**config.mk**
```make
export PLATFORM = ihp-sg13g2
export DESIGN_NAME = data_mem_ctrl
export DESIGN_NICKNAME = d
export VERILOG_FILES = /design/src/rtl/data_mem_ctrl.sv
export SDC_FILE = /design/constraint.sdc
export NUM_CORES = 2
export LEC_CHECK = 0
export BUFFER_PORTS_ARGS = -buffer_cell sg13g2_buf_2
export CAP_MARGIN = 20
export CORE_UTILIZATION = 50
export CTS_CLUSTER_SIZE = 5
export DETAILED_ROUTE_END_ITERATION = 10
export PLACE_DENSITY = 0.78
export SLEW_MARGIN = 20
export SYNTH_ARGS = -nofsm -noshare
export SYNTH_HDL_FRONTEND = slang
export SYNTH_SLANG_ARGS = --single-unit
```
**constraint.sdc**
```tcl
create_clock -name clock -period 2.5 [get_ports clock]
set_clock_uncertainty 0.1 [all_clocks]
set_input_delay 0.125 -clock clock [delete_from_list [all_inputs] [get_ports clock]]
set_output_delay 0.125 -clock clock [all_outputs]
set_load 0.05 [all_outputs]
```
**src/rtl/data_mem_ctrl.sv**
```systemverilog
// Pipelined RISC-V data memory with byte/half/word access, lane-masked stores and error flagging.
// Latency: response enters the FIFO READ_LATENCY edges after accept; rsp_valid follows one cycle later when the FIFO is empty.
// Backpressure: req_ready drops when in-flight plus queued responses reach FIFO_DEPTH, so no response is ever dropped.

module data_mem_fifo #(
    parameter int WIDTH = 33,
    parameter int DEPTH = 2
) (
    input  logic             clock,
    input  logic             reset,
    input  logic             push_vld_i,
    input  logic [WIDTH-1:0] push_dat_i,
    input  logic             pop_rdy_i,
    output logic             pop_vld_o,
    output logic [WIDTH-1:0] pop_dat_o
);
    localparam int PTR_W = (DEPTH > 1) ? $clog2(DEPTH) : 1;
    localparam int CNT_W = $clog2(DEPTH + 1);

    logic [WIDTH-1:0] mem_q [DEPTH];
    logic [PTR_W-1:0] wr_ptr_q;
    logic [PTR_W-1:0] rd_ptr_q;
    logic [CNT_W-1:0] cnt_q;
    logic             pop;

    assign pop       = pop_rdy_i && pop_vld_o;
    assign pop_vld_o = (cnt_q != '0);
    assign pop_dat_o = mem_q[rd_ptr_q];

    // Entry storage; contents are don't-care until the count covers them, so no reset.
    always_ff @(posedge clock) begin
        if (push_vld_i) begin
            mem_q[wr_ptr_q] <= push_dat_i;
        end
    end

    // Pointers wrap explicitly so non-power-of-two depths work.
    always_ff @(posedge clock or negedge reset) begin
        if (!reset) begin
            wr_ptr_q <= '0;
            rd_ptr_q <= '0;
            cnt_q    <= '0;
        end else begin
            if (push_vld_i) begin
                wr_ptr_q <= (wr_ptr_q == PTR_W'(DEPTH - 1)) ? '0 : wr_ptr_q + 1'b1;
            end
            if (pop) begin
                rd_ptr_q <= (rd_ptr_q == PTR_W'(DEPTH - 1)) ? '0 : rd_ptr_q + 1'b1;
            end
            case ({push_vld_i, pop})
                2'b10:   cnt_q <= cnt_q + 1'b1;
                2'b01:   cnt_q <= cnt_q - 1'b1;
                default: cnt_q <= cnt_q;
            endcase
        end
    end

    // Upstream credit accounting must make a push into a full queue impossible.
    always_ff @(posedge clock) begin
        if (reset && push_vld_i) begin
            assert (cnt_q != CNT_W'(DEPTH));
        end
    end
endmodule

module data_mem_ctrl #(
    parameter int DATA_WIDTH   = 32,
    parameter int DEPTH        = 64,
    parameter int ADDR_WIDTH   = 8,
    parameter int READ_LATENCY = 1
) (
    input  logic                  clock,
    input  logic                  reset,
    input  logic                  req_valid,
    output logic                  req_ready,
    input  logic                  req_we,
    input  logic [ADDR_WIDTH-1:0] req_addr,
    input  logic [1:0]            req_size,
    input  logic                  req_unsigned,
    input  logic [DATA_WIDTH-1:0] req_wdata,
    output logic                  rsp_valid,
    input  logic                  rsp_ready,
    output logic [DATA_WIDTH-1:0] rsp_data,
    output logic                  rsp_err
);
    localparam int FIFO_DEPTH = READ_LATENCY + 1;
    localparam int IDX_W      = $clog2(DEPTH);
    localparam int OUT_W      = $clog2(FIFO_DEPTH + 1);

    logic [ADDR_WIDTH-3:0] word_idx;
    logic [IDX_W-1:0]      mem_idx;
    logic [1:0]            off;
    logic                  req_err;
    logic                  acc;
    logic                  pop;
    logic [3:0]            be;
    logic [DATA_WIDTH-1:0] wlane;
    logic [DATA_WIDTH-1:0] rd_word;
    logic [DATA_WIDTH-1:0] mem_q [DEPTH];
    logic                  alive_q;
    logic [OUT_W-1:0]      out_q, out_d;

    // Final-stage view of the response being pushed.
    logic                  f_vld, f_err, f_we, f_uns;
    logic [1:0]            f_size, f_off;
    logic [DATA_WIDTH-1:0] f_word;
    logic [7:0]            f_byte;
    logic [15:0]           f_half;
    logic [DATA_WIDTH-1:0] ld_data;
    logic                  fifo_vld;
    logic [DATA_WIDTH:0]   fifo_dat;

    assign word_idx = req_addr[ADDR_WIDTH-1:2];
    assign mem_idx  = word_idx[IDX_W-1:0];
    assign off      = req_addr[1:0];
    assign req_err  = (req_size == 2'b11)
                    || ((req_size == 2'b01) && off[0])
                    || ((req_size == 2'b10) && (off != 2'b00))
                    || (32'(word_idx) >= 32'(DEPTH));
    assign req_ready = alive_q && (out_q < OUT_W'(FIFO_DEPTH));
    assign acc       = req_valid && req_ready;
    assign pop       = rsp_valid && rsp_ready;
    assign rd_word   = mem_q[mem_idx];

    // Lane enables and lane-replicated store data for the addressed bytes.
    always_comb begin
        be    = 4'b0000;
        wlane = req_wdata;
        case (req_size)
            2'b00: begin
                be[off] = 1'b1;
                wlane   = {4{req_wdata[7:0]}};
            end
            2'b01: begin
                be    = off[1] ? 4'b1100 : 4'b0011;
                wlane = {2{req_wdata[15:0]}};
            end
            2'b10:   be = 4'b1111;
            default: be = 4'b0000;
        endcase
    end

    // Array write on the accept edge; erroring stores never touch the array.
    always_ff @(posedge clock) begin
        if (acc && req_we && !req_err) begin
            for (int b = 0; b < 4; b++) begin
                if (be[b]) begin
                    mem_q[mem_idx][b*8 +: 8] <= wlane[b*8 +: 8];
                end
            end
        end
    end

    if (READ_LATENCY == 2) begin : g_lat2
        logic                  s_vld_q, s_err_q, s_we_q, s_uns_q;
        logic [1:0]            s_size_q, s_off_q;
        logic [DATA_WIDTH-1:0] s_word_q;

        // Control side of the extra read stage; cleared so in-flight work is discarded on reset.
        always_ff @(posedge clock or negedge reset) begin
            if (!reset) begin
                s_vld_q  <= 1'b0;
                s_err_q  <= 1'b0;
                s_we_q   <= 1'b0;
                s_uns_q  <= 1'b0;
                s_size_q <= 2'b00;
                s_off_q  <= 2'b00;
            end else begin
                s_vld_q  <= acc;
                s_err_q  <= req_err;
                s_we_q   <= req_we;
                s_uns_q  <= req_unsigned;
                s_size_q <= req_size;
                s_off_q  <= off;
            end
        end

        // Raw word captured on the accept edge.
        always_ff @(posedge clock) begin
            if (acc) begin
                s_word_q <= rd_word;
            end
        end

        assign f_vld  = s_vld_q;
        assign f_err  = s_err_q;
        assign f_we   = s_we_q;
        assign f_uns  = s_uns_q;
        assign f_size = s_size_q;
        assign f_off  = s_off_q;
        assign f_word = s_word_q;
    end else begin : g_lat1
        assign f_vld  = acc;
        assign f_err  = req_err;
        assign f_we   = req_we;
        assign f_uns  = req_unsigned;
        assign f_size = req_size;
        assign f_off  = off;
        assign f_word = rd_word;
    end

    // Lane select and sign/zero extension in the final stage.
    always_comb begin
        f_half  = f_off[1] ? f_word[31:16] : f_word[15:0];
        f_byte  = f_word[7:0];
        ld_data = '0;
        case (f_off)
            2'b01:   f_byte = f_word[15:8];
            2'b10:   f_byte = f_word[23:16];
            2'b11:   f_byte = f_word[31:24];
            default: f_byte = f_word[7:0];
        endcase
        case (f_size)
            2'b00:   ld_data = f_uns ? {24'h0, f_byte} : {{24{f_byte[7]}}, f_byte};
            2'b01:   ld_data = f_uns ? {16'h0, f_half} : {{16{f_half[15]}}, f_half};
            2'b10:   ld_data = f_word;
            default: ld_data = '0;
        endcase
        if (f_err || f_we) begin
            ld_data = '0;
        end
    end

    data_mem_fifo #(
        .WIDTH (DATA_WIDTH + 1),
        .DEPTH (FIFO_DEPTH)
    ) u_rsp_fifo (
        .clock      (clock),
        .reset      (reset),
        .push_vld_i (f_vld),
        .push_dat_i ({f_err, ld_data}),
        .pop_rdy_i  (rsp_ready),
        .pop_vld_o  (fifo_vld),
        .pop_dat_o  (fifo_dat)
    );

    assign rsp_valid = fifo_vld;
    assign rsp_data  = fifo_vld ? fifo_dat[DATA_WIDTH-1:0] : '0;
    assign rsp_err   = fifo_vld && fifo_dat[DATA_WIDTH];

    // Next outstanding count: accept adds a credit, pop returns one.
    always_comb begin
        out_d = out_q;
        case ({acc, pop})
            2'b10:   out_d = out_q + 1'b1;
            2'b01:   out_d = out_q - 1'b1;
            default: out_d = out_q;
        endcase
    end

    // Credit counter and the one-cycle post-reset hold-off on req_ready.
    always_ff @(posedge clock or negedge reset) begin
        if (!reset) begin
            out_q   <= '0;
            alive_q <= 1'b0;
        end else begin
            out_q   <= out_d;
            alive_q <= 1'b1;
        end
    end
endmodule

```
==> run summary <==
===========================================================================
Violated checks .............................................. max-fanout violations
Flop pwr share ...............................................        49.5%
Die H ........................................................       643 µm
Startpoint-to-endpoint class of the critical path ............    in -> reg
CTS tree .....................................................         done
CP max stage delay ...........................................       290 ps
Buffers plus inverters on the worst setup path ...............            7
Total global-route track usage ...............................        14.5%
First-pass GRT wire length ...................................       691 mm
Xor-xnor portion of the synthesized cell area ................      0.0472%
Setup repair after global routing missed its margin ..........        false
Routed WL per cell ...........................................      37.3 µm
WP data required .............................................      2730 ps
Final net count ..............................................        12900
Buffers added on ports .......................................           82
Fin crit share ...............................................        99.6%
Worst-path clk slew ..........................................        20 ps
ANT nets after route .........................................            0
Fraction of power consumed by combinational cells ............         5.2%
Mean cell area of the mapped netlist .........................     19.5 µm²
Number of standard cells after synthesis .....................         9474
Final critical path time including I/O delays and setup ......      2490 ps
Number of I/O pins ...........................................           83
Multiplexer fraction of the synthesized cell area ............        9.87%
Num tapcells .................................................            0
Unique masters post-synth ....................................           38
Max Root-Sink Buffers ........................................            4
Count of unresolved DRC violations after routing .............            0
Setup slack of the most critical reg-to-reg path .............        90 ps
Worst-case reg-to-reg path depth .............................           14
Final hold violation count ...................................            0
Horizontal die dimension .....................................       643 µm
Clock root cell ..............................................       buf_16
Top cell family by delay on the critical path ................ buffers and inverters
Starting utilization of the core area ........................        50.3%
Switching share of total power ...............................        17.0%
Setup WS post-layout .........................................      10.6 ps
Worst flop-to-flop path endpoint ............................. u_rsp_fifo.mem_q[1][28]$_DFFE_PP_
CTS H-tree lvls ..............................................            6
CP endpoint kind .............................................    flip-flop
Pwr per Cell Area ............................................   420 nW/µm²
Skew-Pair Late Insertion Delay ...............................       470 ps
Number of clock sinks seen by CTS ............................         2121
Hold-critical path endpoint .................................. mem_q[21][31]$_DFFE_PP_
Fraction of final layout cells sized beyond drive strength 1 .        9.70%
Pre-CTS worst setup slack ....................................      -651 ps
Final design utilization .....................................        62.0%
Number of violations of the max-capacitance limit ............            0
Filler Cells Inserted ........................................        16800
Total wire length after detailed routing .....................       481 mm
Largest net degree at the start of global routing ............           17
Gr ovfl total ................................................            0
Internal power ...............................................      79.3 mW
Detailed placer's ending HPWL ................................       361 mm
Cell area after technology mapping ...........................   185000 µm²
Hold Crit Depth ..............................................            3
Worst path slowest cell ......................................        buf_2
Maximum frequency from static timing analysis ................    0.402 GHz
Maximum fanout count along the critical path .................            8
Net switching power ..........................................      16.2 mW
Combinational family with the most area after synthesis ...... compound AO/OA/AOI/OAI gates
Synthesis warning total ......................................            1
Clk network pwr share ........................................        45.3%
Number of buffers added by the clock tree synthesis step .....          506
Core Footprint ...............................................   367000 µm²
Final setup vio count ........................................            0
Gp weighted congestion .......................................        0.538
Pins Over Slew Limit .........................................            0
Worst voltage drop across the vdd grid .......................     15100 µV
Via density per instance .....................................         6.69
Number of synthesized register bits ..........................         2121
Critical path, cell by cell .................................. buf_2 > buf_2 > nor2b_1 > buf_2 > a22oi_1 > o21ai_1 > o21ai_1 > buf_2 > and4_1 > buf_8 > a221oi_1 > buf_2 > nand2_1 > a21o_2 > buf_4 > a22oi_1
Initial antenna violation count ..............................           11
Pins over their fanout limit .................................            1
Vias .........................................................        86400
Predominant post-synthesis flop cell .........................     dfrbpq_1
DR pass1 iterations ..........................................            5
Path category of the worst min-delay check ...................    in -> reg
Iteration-0 DRC Markers ......................................         7692
WP data arrival ..............................................      2720 ps
Cell repeated most along the worst path ......................        buf_2
Layout overhead on the synthesized area ......................        23.4%
Area share of and/or/nand/nor cells after synthesis ..........        10.9%
Rows .........................................................          160
Start point of the worst min-delay path ...................... req_wdata[31]
Result of the run ............................................ complete, but fails checks
Static Leak ..................................................     10600 nW
Via count of the first global-routing pass ...................        83500
Transition time at the pin with the least slew margin ........       899 ps
Sequential fraction of the synthesis area ....................        56.3%
Worst R2R Start .............................................. mem_q[39][7]$_DFFE_PP_
Total die area ...............................................   413000 µm²
Relative slew margins ........................................        64.2%
Startpoint kind of the worst setup timing path ............... primary input
Compound-gate portion of the synthesized area ................        14.5%
===========================================================================
-- metal layers --
metal | routed length [µm] | part of all wire, % | GRT usage (%) | up-vias
Metal3 | 207000 | 43 | 22.7 | 5233
Metal1 | - | - | - | 39900
Metal2 | 222000 | 46 | 33.9 | 41000
Metal4 | 48900 | 10 | 2.27 | 266
Metal5 | 3190 | 0.66 | 0.0936 | -
-- power groups by stage --
stage | logic (mW) | clock network [mW] | registers [mW]
2_1_floorplan | 3.12 | 0 | 47.5
3_3_place_gp | 4.55 | 0 | 47.6
3_5_place_dp | 4.64 | 0 | 47.7
4_1_cts | 4.75 | 43.0 | 47.3
5_1_grt | 5.24 | 44.4 | 47.4
6_report | 4.93 | 43.3 | 47.3
-- how the worst max path moves through the flow --
stage	from	end	slack, ps	cells after the start
final	req_addr[3]	u_rsp_fifo.mem_q[1][28]$_DFFE_PP_	10	16
after CTS	alive_q$_DFF_PN0_	mem_q[32][5]$_DFFE_PP_	70	10
after floorplan	alive_q$_DFF_PN0_	mem_q[18][0]$_DFFE_PP_	750	10
after global placement	req_addr[2]	u_rsp_fifo.mem_q[1][1]$_DFFE_PP_	-420	16
after global routing	req_addr[2]	u_rsp_fifo.mem_q[1][1]$_DFFE_PP_	6	17
after detailed placement	req_addr[4]	u_rsp_fifo.mem_q[1][1]$_DFFE_PP_	-650	15
-- flip-flops by register name, indices dropped and copies added (netlist names) --
name,cells
u_rsp_fifo.mem_q,66
u_rsp_fifo.wr_ptr_q,1
mem_q,2048
u_rsp_fifo.rd_ptr_q,1
out_q,2
u_rsp_fifo.cnt_q,2
alive_q,1
-- stage by stage --
step | TNS, ps | hold slack, ps | instances | area (µm²) | power, mW
after global routing | 0 | 38.1 | 12900 | 228000 | 97.0
after detailed placement | -32000 | 175 | 12400 | 203000 | 52.3
after floorplan | 0 | 122 | 11600 | 200000 | 50.7
final | 0 | 141 | 12900 | 228000 | 95.6
after global placement | -16820 | 170 | 12300 | 203000 | 52.2
after CTS | 0 | 36.3 | 12900 | 228000 | 95.1
-- cell usage in the layout (no fill, tap or decap), drive strengths merged --
master       netlist  layout
nor3              12      12
nand2           1725    1725
and4              16      16
nand3            243     243
mux4              88      88
a221oi           175     175
a21o              73      73
dfrbpq          2121    2121
inv               51      52
nor2             171     171
a21oi            216     216
nor4              19      19
and2              79      79
o21ai           1670    1670
nand2b            83      83
xor2               1       1
nor2b             50      50
dlygate4sd3        0      36
nand4             78      78
buf             1140    2432
mux2             819     819
xnor2              5       5
tiehi              1    2115
antennanp          0       1
or4                3       3
nand3b            22      22
or2               17      17
a22oi            573     573
and3              23      23
-- synthesized netlist by cell type (46+ instances only) --
cell type	count	area, µm²
buf_1	286	2080
mux4_1	88	3350
dfrbpq_1	2121	104000
a221oi_1	175	2540
mux2_1	819	14900
nand2b_1	83	753
buf_4	327	4750
o21ai_1	1670	15200
nand2_1	1725	12500
nor2b_1	48	435
buf_2	368	3340
a22oi_1	573	6220
nor2_1	168	1220
inv_1	46	250
buf_8	107	2520
nand4_1	78	849
a21o_1	72	914
buf_16	52	2360
and2_1	79	717
a21oi_1	216	1960
nand3_1	243	2200
-- cells by family after synthesis --
group,Yosys count
compound gates,2707
other cells,1
mux,907
simple gates,2541
xor+xnor,6
flops,2121
buf+inv,1191
-- worst min-delay path: stages --
cell and delay [ps]:
buf_2 130, a21oi_1 270, o21ai_1 110
-- final cells by class --
type                            count  area (µm²)  area share, %
Inverter                           51         294          0.129
Multi-Input combinational cell   6161       65300           28.7
Clock inverter                      1        5.44        0.00239
Sequential cell                  2121      104000           45.6
Antenna cell                        1        5.44        0.00239
Clock buffer                      530       24000           10.5
Tie cell                         2115       15300           6.74
Timing Repair Buffer             1938       18900           8.29
-- what timing repair did --
| item | CTS | global route |
|---|---|---|
| pin swaps | 1 | 3 |
| hold buffers | 36 | 0 |
| setup buffers | 0 | 0 |
| setup endpoints to repair | 2 | 177 |
| gates resized for setup | 1 | 4 |
| endpoints found under the hold margin | 136 | 0 |
Power figures use the tool's default switching activity.
